==> config.mk <==
export PLATFORM = asap7
export DESIGN_NAME = fifo_word_packer
export DESIGN_NICKNAME = d
export VERILOG_FILES = /design/src/rtl/fifo_word_packer.sv
export SDC_FILE = /design/constraint.sdc
export NUM_CORES = 1
export LEC_CHECK = 0
export BUFFER_PORTS_ARGS = -buffer_cell BUFx4_ASAP7_75t_R
export CORE_MARGIN = 0.75
export CORE_UTILIZATION = 49
export CORNER = BC
export CTS_CLUSTER_SIZE = 20
export DETAILED_ROUTE_END_ITERATION = 16
export PLACE_DENSITY = 0.82
export SYNTH_ARGS = -nofsm -noshare
export SYNTH_HDL_FRONTEND = slang
export SYNTH_SLANG_ARGS = --single-unit
==> constraint.sdc <==
# times in ps, capacitances in fF
create_clock -name clk -period 160 [get_ports clk]
set_clock_uncertainty 15 [all_clocks]
set_input_delay 24 -clock clk [delete_from_list [all_inputs] [get_ports clk]]
set_output_delay 24 -clock clk [all_outputs]
set_load 5 [all_outputs]
==> src/rtl/fifo_word_packer.sv <==
// fifo_word_packer
//
// Pops 16-bit words from the head of a first-word-fall-through FIFO and packs
// consecutive pairs into 32-bit words on a valid/ready output stream. The first
// popped word lands in out_data[15:0] and the second in out_data[31:16]. While
// the sink accepts every word it sustains one pop per cycle.
//
// Optional feature (macro PACK_TIMEOUT_EN): a lone half-word that has waited
// TIMEOUT idle cycles is flushed as {16'h0, low} with out_half=1. Without the
// macro, no counter is built and out_half is always 0.
//
// Parameters:
//   TIMEOUT     idle cycles in HALF before a flush (1..255, timeout build only)
// Ports:
//   clk         clock, all state changes on the rising edge
//   rst         synchronous active-high reset
//   fifo_empty  FIFO empty flag
//   fifo_data   FIFO head word, valid whenever fifo_empty=0
//   fifo_rd_en  pop request (combinational); FIFO must honour it when not empty
//   out_valid   out_data holds a packed word
//   out_ready   sink accepts the word this cycle
//   out_data    packed word
//   out_half    only out_data[15:0] is meaningful (timeout flush)

module fifo_word_packer #(
    parameter int unsigned TIMEOUT = 15
) (
    input  logic        clk,
    input  logic        rst,
    input  logic        fifo_empty,
    input  logic [15:0] fifo_data,
    output logic        fifo_rd_en,
    output logic        out_valid,
    input  logic        out_ready,
    output logic [31:0] out_data,
    output logic        out_half
);

    typedef enum logic [1:0] {
        S_EMPTY = 2'd0,  // nothing held
        S_HALF  = 2'd1,  // low half waiting for its partner
        S_FULL  = 2'd2   // packed word presented on the output
    } state_t;

    state_t      state, state_nxt;
    logic [15:0] low_q, low_nxt;
    logic [31:0] data_nxt;
    logic        half_nxt;
    logic        pop;
    logic        expire;

    // A pop may happen in FULL only when the held word leaves this same cycle,
    // which is what keeps the stream bubble-free.
    assign pop        = !rst && !fifo_empty && ((state != S_FULL) || out_ready);
    assign fifo_rd_en = pop;
    assign out_valid  = (state == S_FULL);

`ifdef PACK_TIMEOUT_EN
    logic [7:0] cnt_q, cnt_nxt;

    assign expire = (state == S_HALF) && (cnt_q == 8'(TIMEOUT));

    // Clears whenever HALF is (re)entered, counts idle HALF cycles otherwise.
    always_comb begin
        cnt_nxt = cnt_q;
        if ((state_nxt == S_HALF) && (state != S_HALF)) begin
            cnt_nxt = 8'd0;
        end else if ((state == S_HALF) && !pop) begin
            cnt_nxt = cnt_q + 8'd1;
        end
    end

    always_ff @(posedge clk) begin
        if (rst) begin
            cnt_q <= 8'd0;
        end else begin
            cnt_q <= cnt_nxt;
        end
    end
`else
    // HALF waits indefinitely; TIMEOUT has no effect in this build.
    assign expire = 1'b0 && (TIMEOUT != 0);
`endif

    // NOTE: every output of this block gets a default before the case so no
    // path leaves a variable unassigned, which would otherwise infer a latch.
    always_comb begin
        state_nxt = state;
        low_nxt   = low_q;
        data_nxt  = out_data;
        half_nxt  = out_half;
        unique case (state)
            S_EMPTY: begin
                if (pop) begin
                    low_nxt   = fifo_data;
                    state_nxt = S_HALF;
                end
            end
            S_HALF: begin
                // A pop in the expiry cycle wins and forms a normal word.
                if (pop) begin
                    data_nxt  = {fifo_data, low_q};
                    half_nxt  = 1'b0;
                    state_nxt = S_FULL;
                end else if (expire) begin
                    data_nxt  = {16'h0000, low_q};
                    half_nxt  = 1'b1;
                    state_nxt = S_FULL;
                end
            end
            S_FULL: begin
                // Without out_ready everything holds, keeping out_data stable.
                if (out_ready) begin
                    if (pop) begin
                        low_nxt   = fifo_data;
                        state_nxt = S_HALF;
                    end else begin
                        state_nxt = S_EMPTY;
                    end
                end
            end
            default: state_nxt = S_EMPTY;
        endcase
    end

    // NOTE: state is updated with non-blocking assignments so every register
    // samples the values from before this edge, independent of block order.
    always_ff @(posedge clk) begin
        if (rst) begin
            state    <= S_EMPTY;
            low_q    <= 16'h0000;
            out_data <= 32'h0000_0000;
            out_half <= 1'b0;
        end else begin
            state    <= state_nxt;
            low_q    <= low_nxt;
            out_data <= data_nxt;
            out_half <= half_nxt;
        end
    end

endmodule

==> impl_metrics.yaml, run 1 <==
final_layout:
  multi_input_area_um2: 14.7
  nFillCells: 300
  antenna_cells: 0
  final_nets: 368
  layout_common_cells: "DFFHQNx1 (50), BUFx4 (40), BUFx2 (38), INVx1 (35), NOR2x1 (33)"
  final-seq-area_um2: 14.6
  mostFrequentLayoutCell: "DFFHQNx1"
  syn2layout_area_growth_pct: 40.0
  drive_gt1_share_pct: 46.1
  finalCoreUtilization_pct: 71.9
synth:
  yosys_warnings: 1
  yosysTopAreaCell: "DFFHQNx1"
  synth_top_area_share_pct: 44.8
  yosysSeqAreaShare_pct: 44.8
  avgSynthCellArea_um2: 0.138
  synthesis.nets: 256
  netlist_area_um2: 32.6
  synth_area_leaders: "DFFHQNx1 (45%), AND4x1 (10%), NOR2x1 (8.9%), AOI211x1 (8.6%), INVx1 (4.7%)"
  ys_types: 23
  yosys_register_bits: 50
  synth_cells: 236
drt:
  vias: 2561
  drtIter0Drc: 27
  ant_nets: 0
  totalWireLength_um: 673
  wire_per_inst_um: 1.65
  route.detailed.drc: 0
  dr.pass1.iters: 2
  viasPerCell: 6.29
worst_setup_path:
  required_ps: 121
  worstSetupPathType: "reg2out"
  worstPathArrival_ps: 154
  worstPathMaxFanout: 2
  startpoint_type: "flip-flop"
  endpoint_kind: "output pin"
grt:
  grt_max_degree: 36
  grt-ovfl-total: 0
  track_usage_pct: 8.99
  grt_pass1_wl_mm: 1.05
  grt_pass1_vias: 2371
timing:
  worst_slack_ps: -32.7
  max-slew-margin-rel_pct: 80.2
  max_freq_ghz: 5.19
  fin_crit_sh_pct: 120
  finalHoldViolCount: 0
  whs_ps: 2.10
  tightestPinTransition_ps: 63.3
  slew_violations: 0
  min_period_ps: 193
  grt_setup_unrepaired: "true"
  setup_viol: 36
  tns_ps: -354
placement:
  place_congestion: 0.517
  dpl.hpwl_um: 379
  portBuffers: 53
clock_network:
  root_buffer: "BUFx2"
  cts_htree_levels: 2
  cts.sinks: 50
  tritoncts: "done"
  insertion_delay_ps: 43
  cts.clk_slew.worst_paths_ps: 33
  cts_made_buffers: 5
  cts_buffer_depth: 2
power_and_ir_drop:
  p_sw_mw: 0.336
  clock_power_share_pct: 20.7
  irDropWorstVdd_mv: 6.04
  combPwrFrac_pct: 28.7
  switching_share_pct: 31.1
  pwr-share-seq_pct: 50.6
  power.leakage_nw: 30.5
  total_power_mw: 1.08
  p_per_area_nw_per_um2: 23700
  p_int_mw: 0.746
worst_hold_path:
  hold_path_class: "in2reg"
die:
  core_area_um2: 63.4
  rows: 29
  dieArea_um2: 93.2
  die_y_um: 9.65
  boundaryPins: 55
  die_w_um: 9.65
  start_util_pct: 51.4
flow_run:
  maxCapViolations: 0
status:
  status: "finished, violations left"
  violations: "negative setup slack"
kinds of logic after synthesis:
kind of cell | synth area share [%]
AND/OR/NAND/NOR | 22.3
buffers and inverters | 11.6
AO/OA/AOI/OAI | 20.7
flip-flops | 44.8
XOR/XNOR | 0.492
other | 0.134
metal layers:
metal	global-route usage [%]	vias up	wire length, µm
M1	-	1027	-
M2	21.7	1317	262
M3	16.4	183	310
M4	2.68	34	72
M5	3.27	0	28
M6	0	0	0
M7	0	-	0
final timing paths:
path / end / cells past startpoint / slack [ps] / start
max: fifo_rd_en / 4 / -33 / state[0]$_SDFFE_PP0P_
max reg2reg: out_data[9]$_SDFFE_PP0P_ / 5 / -15 / state[1]$_SDFFE_PP0P_
min: state[1]$_SDFFE_PP0P_ / 3 / 2 / rst
min reg2reg: out_data[1]$_SDFFE_PP0P_ / 1 / 27 / out_data[1]$_SDFFE_PP0P_
cell type report:
cell class                      instances  share of cell area, %
Clock buffer                            6                   1.05
Clock inverter                          2                  0.320
Inverter                               36                   3.52
Multi-Input combinational cell        127                   32.1
Sequential cell                        50                   32.0
Tap cell                               58                   3.71
Tie cell                                1                 0.0959
Timing Repair Buffer                  127                   27.2
stage by stage:
stage / setup WS, ps / instance area, µm² / instances
global route: -37.3 / 45.6 / 407
finish: -32.7 / 45.6 / 407
floorplan: -4.28 / 32.6 / 236
global placement: -1.72 / 39.1 / 338
detailed placement: -2.68 / 39.1 / 338
CTS: -30.9 / 43.4 / 386
cell usage after synthesis:
cell      number
AND4x1        32
AND2x2         2
AO22x1         6
OR2x6          1
AOI211x1      16
AO21x2         6
AO21x1        11
INVx2          1
BUFx2         14
NAND3x2        1
AO22x2        10
INVx1         35
TIELOx1        1
BUFx6f         5
OR4x1          1
OAI21x1        1
NOR2x1        33
AND4x2         1
OR3x1          1
DFFHQNx1      50
XOR2x2         1
AND3x1         2
BUFx3          5
critical path, cell delays in order (launching register included):
cell and delay, ps:
DFFHQNx1 45, INVx1 10, OR3x1 24, AND2x2 18, BUFx6f 14
power by group through the flow:
| stage | Clock, mW | Combinational [mW] | Sequential (mW) |
|---|---|---|---|
| floorplan | 0 | 0.184 | 0.564 |
| global placement | 0 | 0.244 | 0.568 |
| detailed placement | 0 | 0.245 | 0.568 |
| CTS | 0.222 | 0.284 | 0.549 |
| global route | 0.233 | 0.322 | 0.550 |
| finish | 0.224 | 0.311 | 0.548 |
registers in the layout, summed over array words and instances (netlist names):
name and flops:
state 2, out_data 32, low_q 16
what timing repair did:
action,4_1_cts,5_1_grt
hold buffers,33,0
gates cloned,6,0
endpoints found under the setup margin,38,74
pin swaps,17,20
setup buffers,1,22
hold endpoints to repair,33,0
resized for setup,19,18
Power figures use the tool's default switching activity.
==> inputs of run 2 (changes only) <==
- CORE_UTILIZATION: 49 -> 35
- PLACE_DENSITY: 0.82 -> 0.64
- REMOVE_ABC_BUFFERS: not set -> 1
==> impl_metrics.yaml, run 2 (synthesis gave the netlist of run 1 again) <==
worst_setup_path:
  worstPathMaxFanout: 2
  r2r_slack_ps: -15
  crit_slowest_cell: "DFFHQNx1"
  endpoint_kind: "output pin"
  startpoint_type: "flip-flop"
  crit_path_cell_trace: "BUFx3 -> OR3x1 -> AND2x2 -> BUFx6f"
  critPathMaxStageDelay_ps: 43
  worstSetupPathType: "reg2out"
  worstPathArrival_ps: 153
  required_ps: 121
final_layout:
  antenna_cells: 0
  final_nets: 365
  syn2layout_area_growth_pct: 39.8
  nFillCells: 482
  reg_top3: "out_data: 32 flops, low_q: 16 flops, state: 2 flops"
  largest_reg_flops: 32
  finalCoreUtilization_pct: 50.1
  largest_register: "out_data"
  mostFrequentLayoutCell: "DFFHQNx1"
  layout_common_cells: "DFFHQNx1 (50), BUFx4 (47), BUFx2 (39), INVx1 (35), NOR2x1 (33)"
  drive_gt1_share_pct: 46.4
timing:
  whs_ps: 3.10
  slew_violations: 0
  max-slew-margin-rel_pct: 82.0
  tightestPinTransition_ps: 57.6
  setup_viol: 36
  worst_slack_ps: -31.7
  max_freq_ghz: 5.22
  fin_crit_sh_pct: 120
  grt_setup_unrepaired: "true"
  finalHoldViolCount: 0
  min_period_ps: 192
clock_network:
  cts_htree_levels: 2
  cts_buffer_depth: 2
  root_buffer: "BUFx2"
  cts.clk_slew.worst_paths_ps: 33
  cts.sinks: 50
  cts_made_buffers: 5
  tritoncts: "done"
  insertion_delay_ps: 41
drt:
  vias: 2461
  dr.pass1.iters: 2
  wl_m2_um: 293
  totalWireLength_um: 682
  ant_nets: 0
  wl_m4_um: 48
  viasPerCell: 5.93
  wire_per_inst_um: 1.64
  dr_wl_m3_um: 311
  route.detailed.drc: 0
  drtIter0Drc: 57
flow_run:
  maxCapViolations: 0
die:
  die_y_um: 11.1
  boundaryPins: 55
  start_util_pct: 35.9
  core_area_um2: 90.8
  dieArea_um2: 124
  rows: 35
  die_w_um: 11.1
placement:
  place_congestion: 0.530
  portBuffers: 53
  dpl.hpwl_um: 405
power_and_ir_drop:
  power.leakage_nw: 29.5
  combPwrFrac_pct: 29.5
  p_per_area_nw_per_um2: 23700
  p_int_mw: 0.750
  clock_power_share_pct: 19.7
  switching_share_pct: 30.6
  p_sw_mw: 0.330
  total_power_mw: 1.08
  irDropWorstVdd_mv: 7.23
  pwr-share-seq_pct: 50.7
grt:
  grt_max_degree: 33
  grt_pass1_wl_mm: 1.07
  grt-ovfl-total: 0
  track_usage_pct: 6.65
  grt_pass1_vias: 2387
status:
  status: "finished, violations left"
  violations: "negative setup slack"
worst_hold_path:
  hold_path_class: "in2reg"
==> run 2: timing repair <==
action | in CTS | in global routing
gates cloned | 2 | 2
pin swaps | 13 | 24
endpoints found under the setup margin | 25 | 70
hold buffers | 34 | 0
hold endpoints to repair | 33 | 0
resized for setup | 13 | 16
setup buffers | 6 | 15
==> run 2: worst paths after layout <==
path                                 start                        to  depth (start not counted)
hold / removal                         rst     state[1]$_SDFFE_PP0P_                          3
setup / recovery     state[1]$_SDFFE_PP0P_                fifo_rd_en                          4
hold reg to reg   out_data[2]$_SDFFE_PP0P_  out_data[2]$_SDFFE_PP0P_                          1
setup reg to reg     state[0]$_SDFFE_PP0P_     state[0]$_SDFFE_PP0P_                          7
==> run 2: worst max-delay path: cells and delay by family (launching register included) <==
| kind | cells | cell delay (ps) |
|---|---|---|
| flops | 1 | 43 |
| buf+inv | 2 | 30 |
| simple gates | 2 | 38 |
==> run 2: per-stage QoR <==
stage | cell area (µm²) | setup TNS (ps) | worst slack [ps] | std cells
floorplan | 30.4 | -4466 | -109 | 212
finish | 45.5 | -249 | -31.7 | 415
CTS | 43.7 | -165 | -33.7 | 398
global route | 45.5 | -456 | -37.6 | 415
global placement | 39.4 | -72.1 | -6.81 | 349
detailed placement | 39.4 | -94.9 | -8.56 | 349
==> run 2: power by group through the flow <==
| stage | Sequential, mW | Clock (mW) | Combinational, mW |
|---|---|---|---|
| floorplan | 0.574 | 0 | 0.139 |
| global placement | 0.568 | 0 | 0.246 |
| detailed placement | 0.568 | 0 | 0.247 |
| CTS | 0.549 | 0.216 | 0.297 |
| global route | 0.550 | 0.227 | 0.332 |
| finish | 0.548 | 0.213 | 0.319 |
==> run 2: metal layers <==
metal | up-vias | global-route usage [%] | share of wire [%]
M6 | 0 | 0 | 0
M5 | 0 | 2.38 | 4.1
M7 | - | 0 | 0
M1 | 1019 | - | -
M4 | 32 | 2.42 | 7.0
M3 | 111 | 12.3 | 46
M2 | 1299 | 15.5 | 43
==> run 2: area by class of cell <==
type,count,area [µm²],area share [%]
Multi-Input combinational cell,127,14.7,32.3
Sequential cell,50,14.6,32.0
Timing Repair Buffer,124,12.0,26.4
Tap cell,70,2.04,4.48
Inverter,36,1.59,3.49
Clock buffer,6,0.481,1.06
Clock inverter,1,0.0729,0.160
Tie cell,1,0.0437,0.0961
==> inputs of run 3 (changes only) <==
- PLACE_DENSITY: 0.64 -> 0.62
- REMOVE_ABC_BUFFERS: 1 -> not set
- clock period: 160 -> 230 ps (I/O delays scaled with it)
==> impl_metrics.yaml, run 3 (synthesis gave the netlist of run 1 again) <==
status:
  status: "finished, final reports clean"
power_and_ir_drop:
  irDropWorstVdd_mv: 3.92
  p_per_area_nw_per_um2: 17300
  power.leakage_nw: 23.3
clock_network:
  insertion_delay_ps: 41
  cts_buffer_depth: 2
  cts.clk_slew.worst_paths_ps: 31
  root_buffer: "BUFx2"
  tritoncts: "done"
  cts_htree_levels: 2
  cts_made_buffers: 5
  cts.sinks: 50
die:
  dieArea_um2: 124
  rows: 35
  die_w_um: 11.1
  die_y_um: 11.1
  boundaryPins: 55
  start_util_pct: 35.9
  core_area_um2: 90.8
grt:
  m2_usage_pct: 15.6
  grt_max_degree: 34
  grt_pass1_vias: 2107
  grt.busiest_layer: "M2"
  grt-ovfl-total: 0
  grt_util_m3_pct: 10.5
  grt_pass1_wl_um: 994
  track_usage_pct: 6.16
  grt_use_m4_pct: 2.16
final_layout:
  largest_reg_flops: 32
  drive_gt1_share_pct: 37.3
  layout_common_cells: "BUFx4 (53), DFFHQNx1 (49), INVx1 (35), NOR2x1 (33), AND4x1 (32)"
  final_area_um2: 40.5
  reg_top3: "out_data: 32 flops, low_q: 16 flops, state: 2 flops"
  nFillCells: 498
  antenna_cells: 0
  finalCoreUtilization_pct: 44.6
  largest_register: "out_data"
  mostFrequentLayoutCell: "BUFx4"
  final_nets: 319
  syn2layout_area_growth_pct: 24.5
timing:
  max-slew-margin-rel_pct: 74.6
  slew_violations: 0
  tightestPinTransition_ps: 81.3
  fin_crit_sh_pct: 92.3
  tns_ps: 0
  setup_viol: 0
  max_freq_ghz: 4.71
  finalHoldViolCount: 0
  min_period_ps: 212
  grt_setup_unrepaired: "false"
worst_setup_path:
  worstSetupPathType: "reg2out"
  endpoint_kind: "output pin"
  worstPathArrival_ps: 163
  startpoint_type: "flip-flop"
  worstPathMaxFanout: 5
  cp-startpoint: "state[1]$_SDFFE_PP0P_"
  r2r-start: "state[0]$_SDFFE_PP0P_"
  required_ps: 181
placement:
  dpl.hpwl_um: 394
  dpl_cell_area_um2: 38.5
  place_congestion: 0.523
  portBuffers: 53
drt:
  viasPerCell: 5.96
  totalWireLength_um: 610
  route.detailed.drc: 0
  dr.pass1.iters: 3
  ant_nets: 0
  vias: 2207
  drtIter0Drc: 66
  wire_per_inst_um: 1.65
flow_run:
  maxCapViolations: 0
worst_hold_path:
  min_from: "rst"
  hold_path_class: "in2reg"
-- run 3: cell types whose count changed in the layout (fill, tap and decap cells not counted), sizes merged --
cell	delta
NAND3	-1
AND4	-1
BUF	-43
-- run 3: through the flow --
stage	setup slack [ps]	std cells	total power [mW]	hold slack, ps
3_3_place_gp	48.8	343	0.559	25.6
5_1_grt	10.2	370	0.724	1.27
2_1_floorplan	65.7	236	0.520	22.0
6_report	17.7	370	0.703	3.01
4_1_cts	3.51	368	0.705	1.14
3_5_place_dp	47.0	343	0.559	25.2
-- run 3: what timing repair did --
item	CTS	global route
endpoints found under the hold margin	17	0
hold buffers	17	0
cloned	0	0
setup buffers	0	2
endpoints found under the setup margin	1	1
pin swaps	0	0
gates resized for setup	1	0
-- run 3: worst paths after layout --
check	endpoint	slack [ps]	cells past startpoint
setup / recovery	fifo_rd_en	18	3
hold / removal	state[1]$_SDFFE_PP0P_	3	3
setup reg to reg	out_data[18]$_SDFFE_PP0P_	44	4
hold reg to reg	out_data[12]$_SDFFE_PP0P_	27	1
-- run 3: critical path: stages, from the launching register on --
cell and delay, ps:
DFFHQNx1 54, OR3x1 29, AND2x2 16, BUFx4 21
-- run 3: area by class of cell --
cell class                      count  area [µm²]  area share, %
Clock buffer                        7       0.510           1.26
Clock inverter                      1      0.0729          0.180
Inverter                           36        1.59           3.92
Multi-Input combinational cell    125        14.2           35.0
Sequential cell                    50        14.6           36.0
Tap cell                           70        2.04           5.03
Tie cell                            1      0.0437          0.108
Timing Repair Buffer               80        7.52           18.6
-- run 3: where the power goes --
group          switching, mW  total, mW  internal (mW)
logic                 0.0936      0.173         0.0797
registers             0.0176      0.383          0.365
clock network          0.103      0.147         0.0433
total                  0.215      0.703          0.488
-- run 3: metal layers --
layer	wire, µm	vias up	part of all wire (%)
M7	0	-	0
M6	0	0	0
M5	24	0	3.9
M4	42	35	6.9
M3	264	101	43
M2	277	1147	45
M1	-	924	-
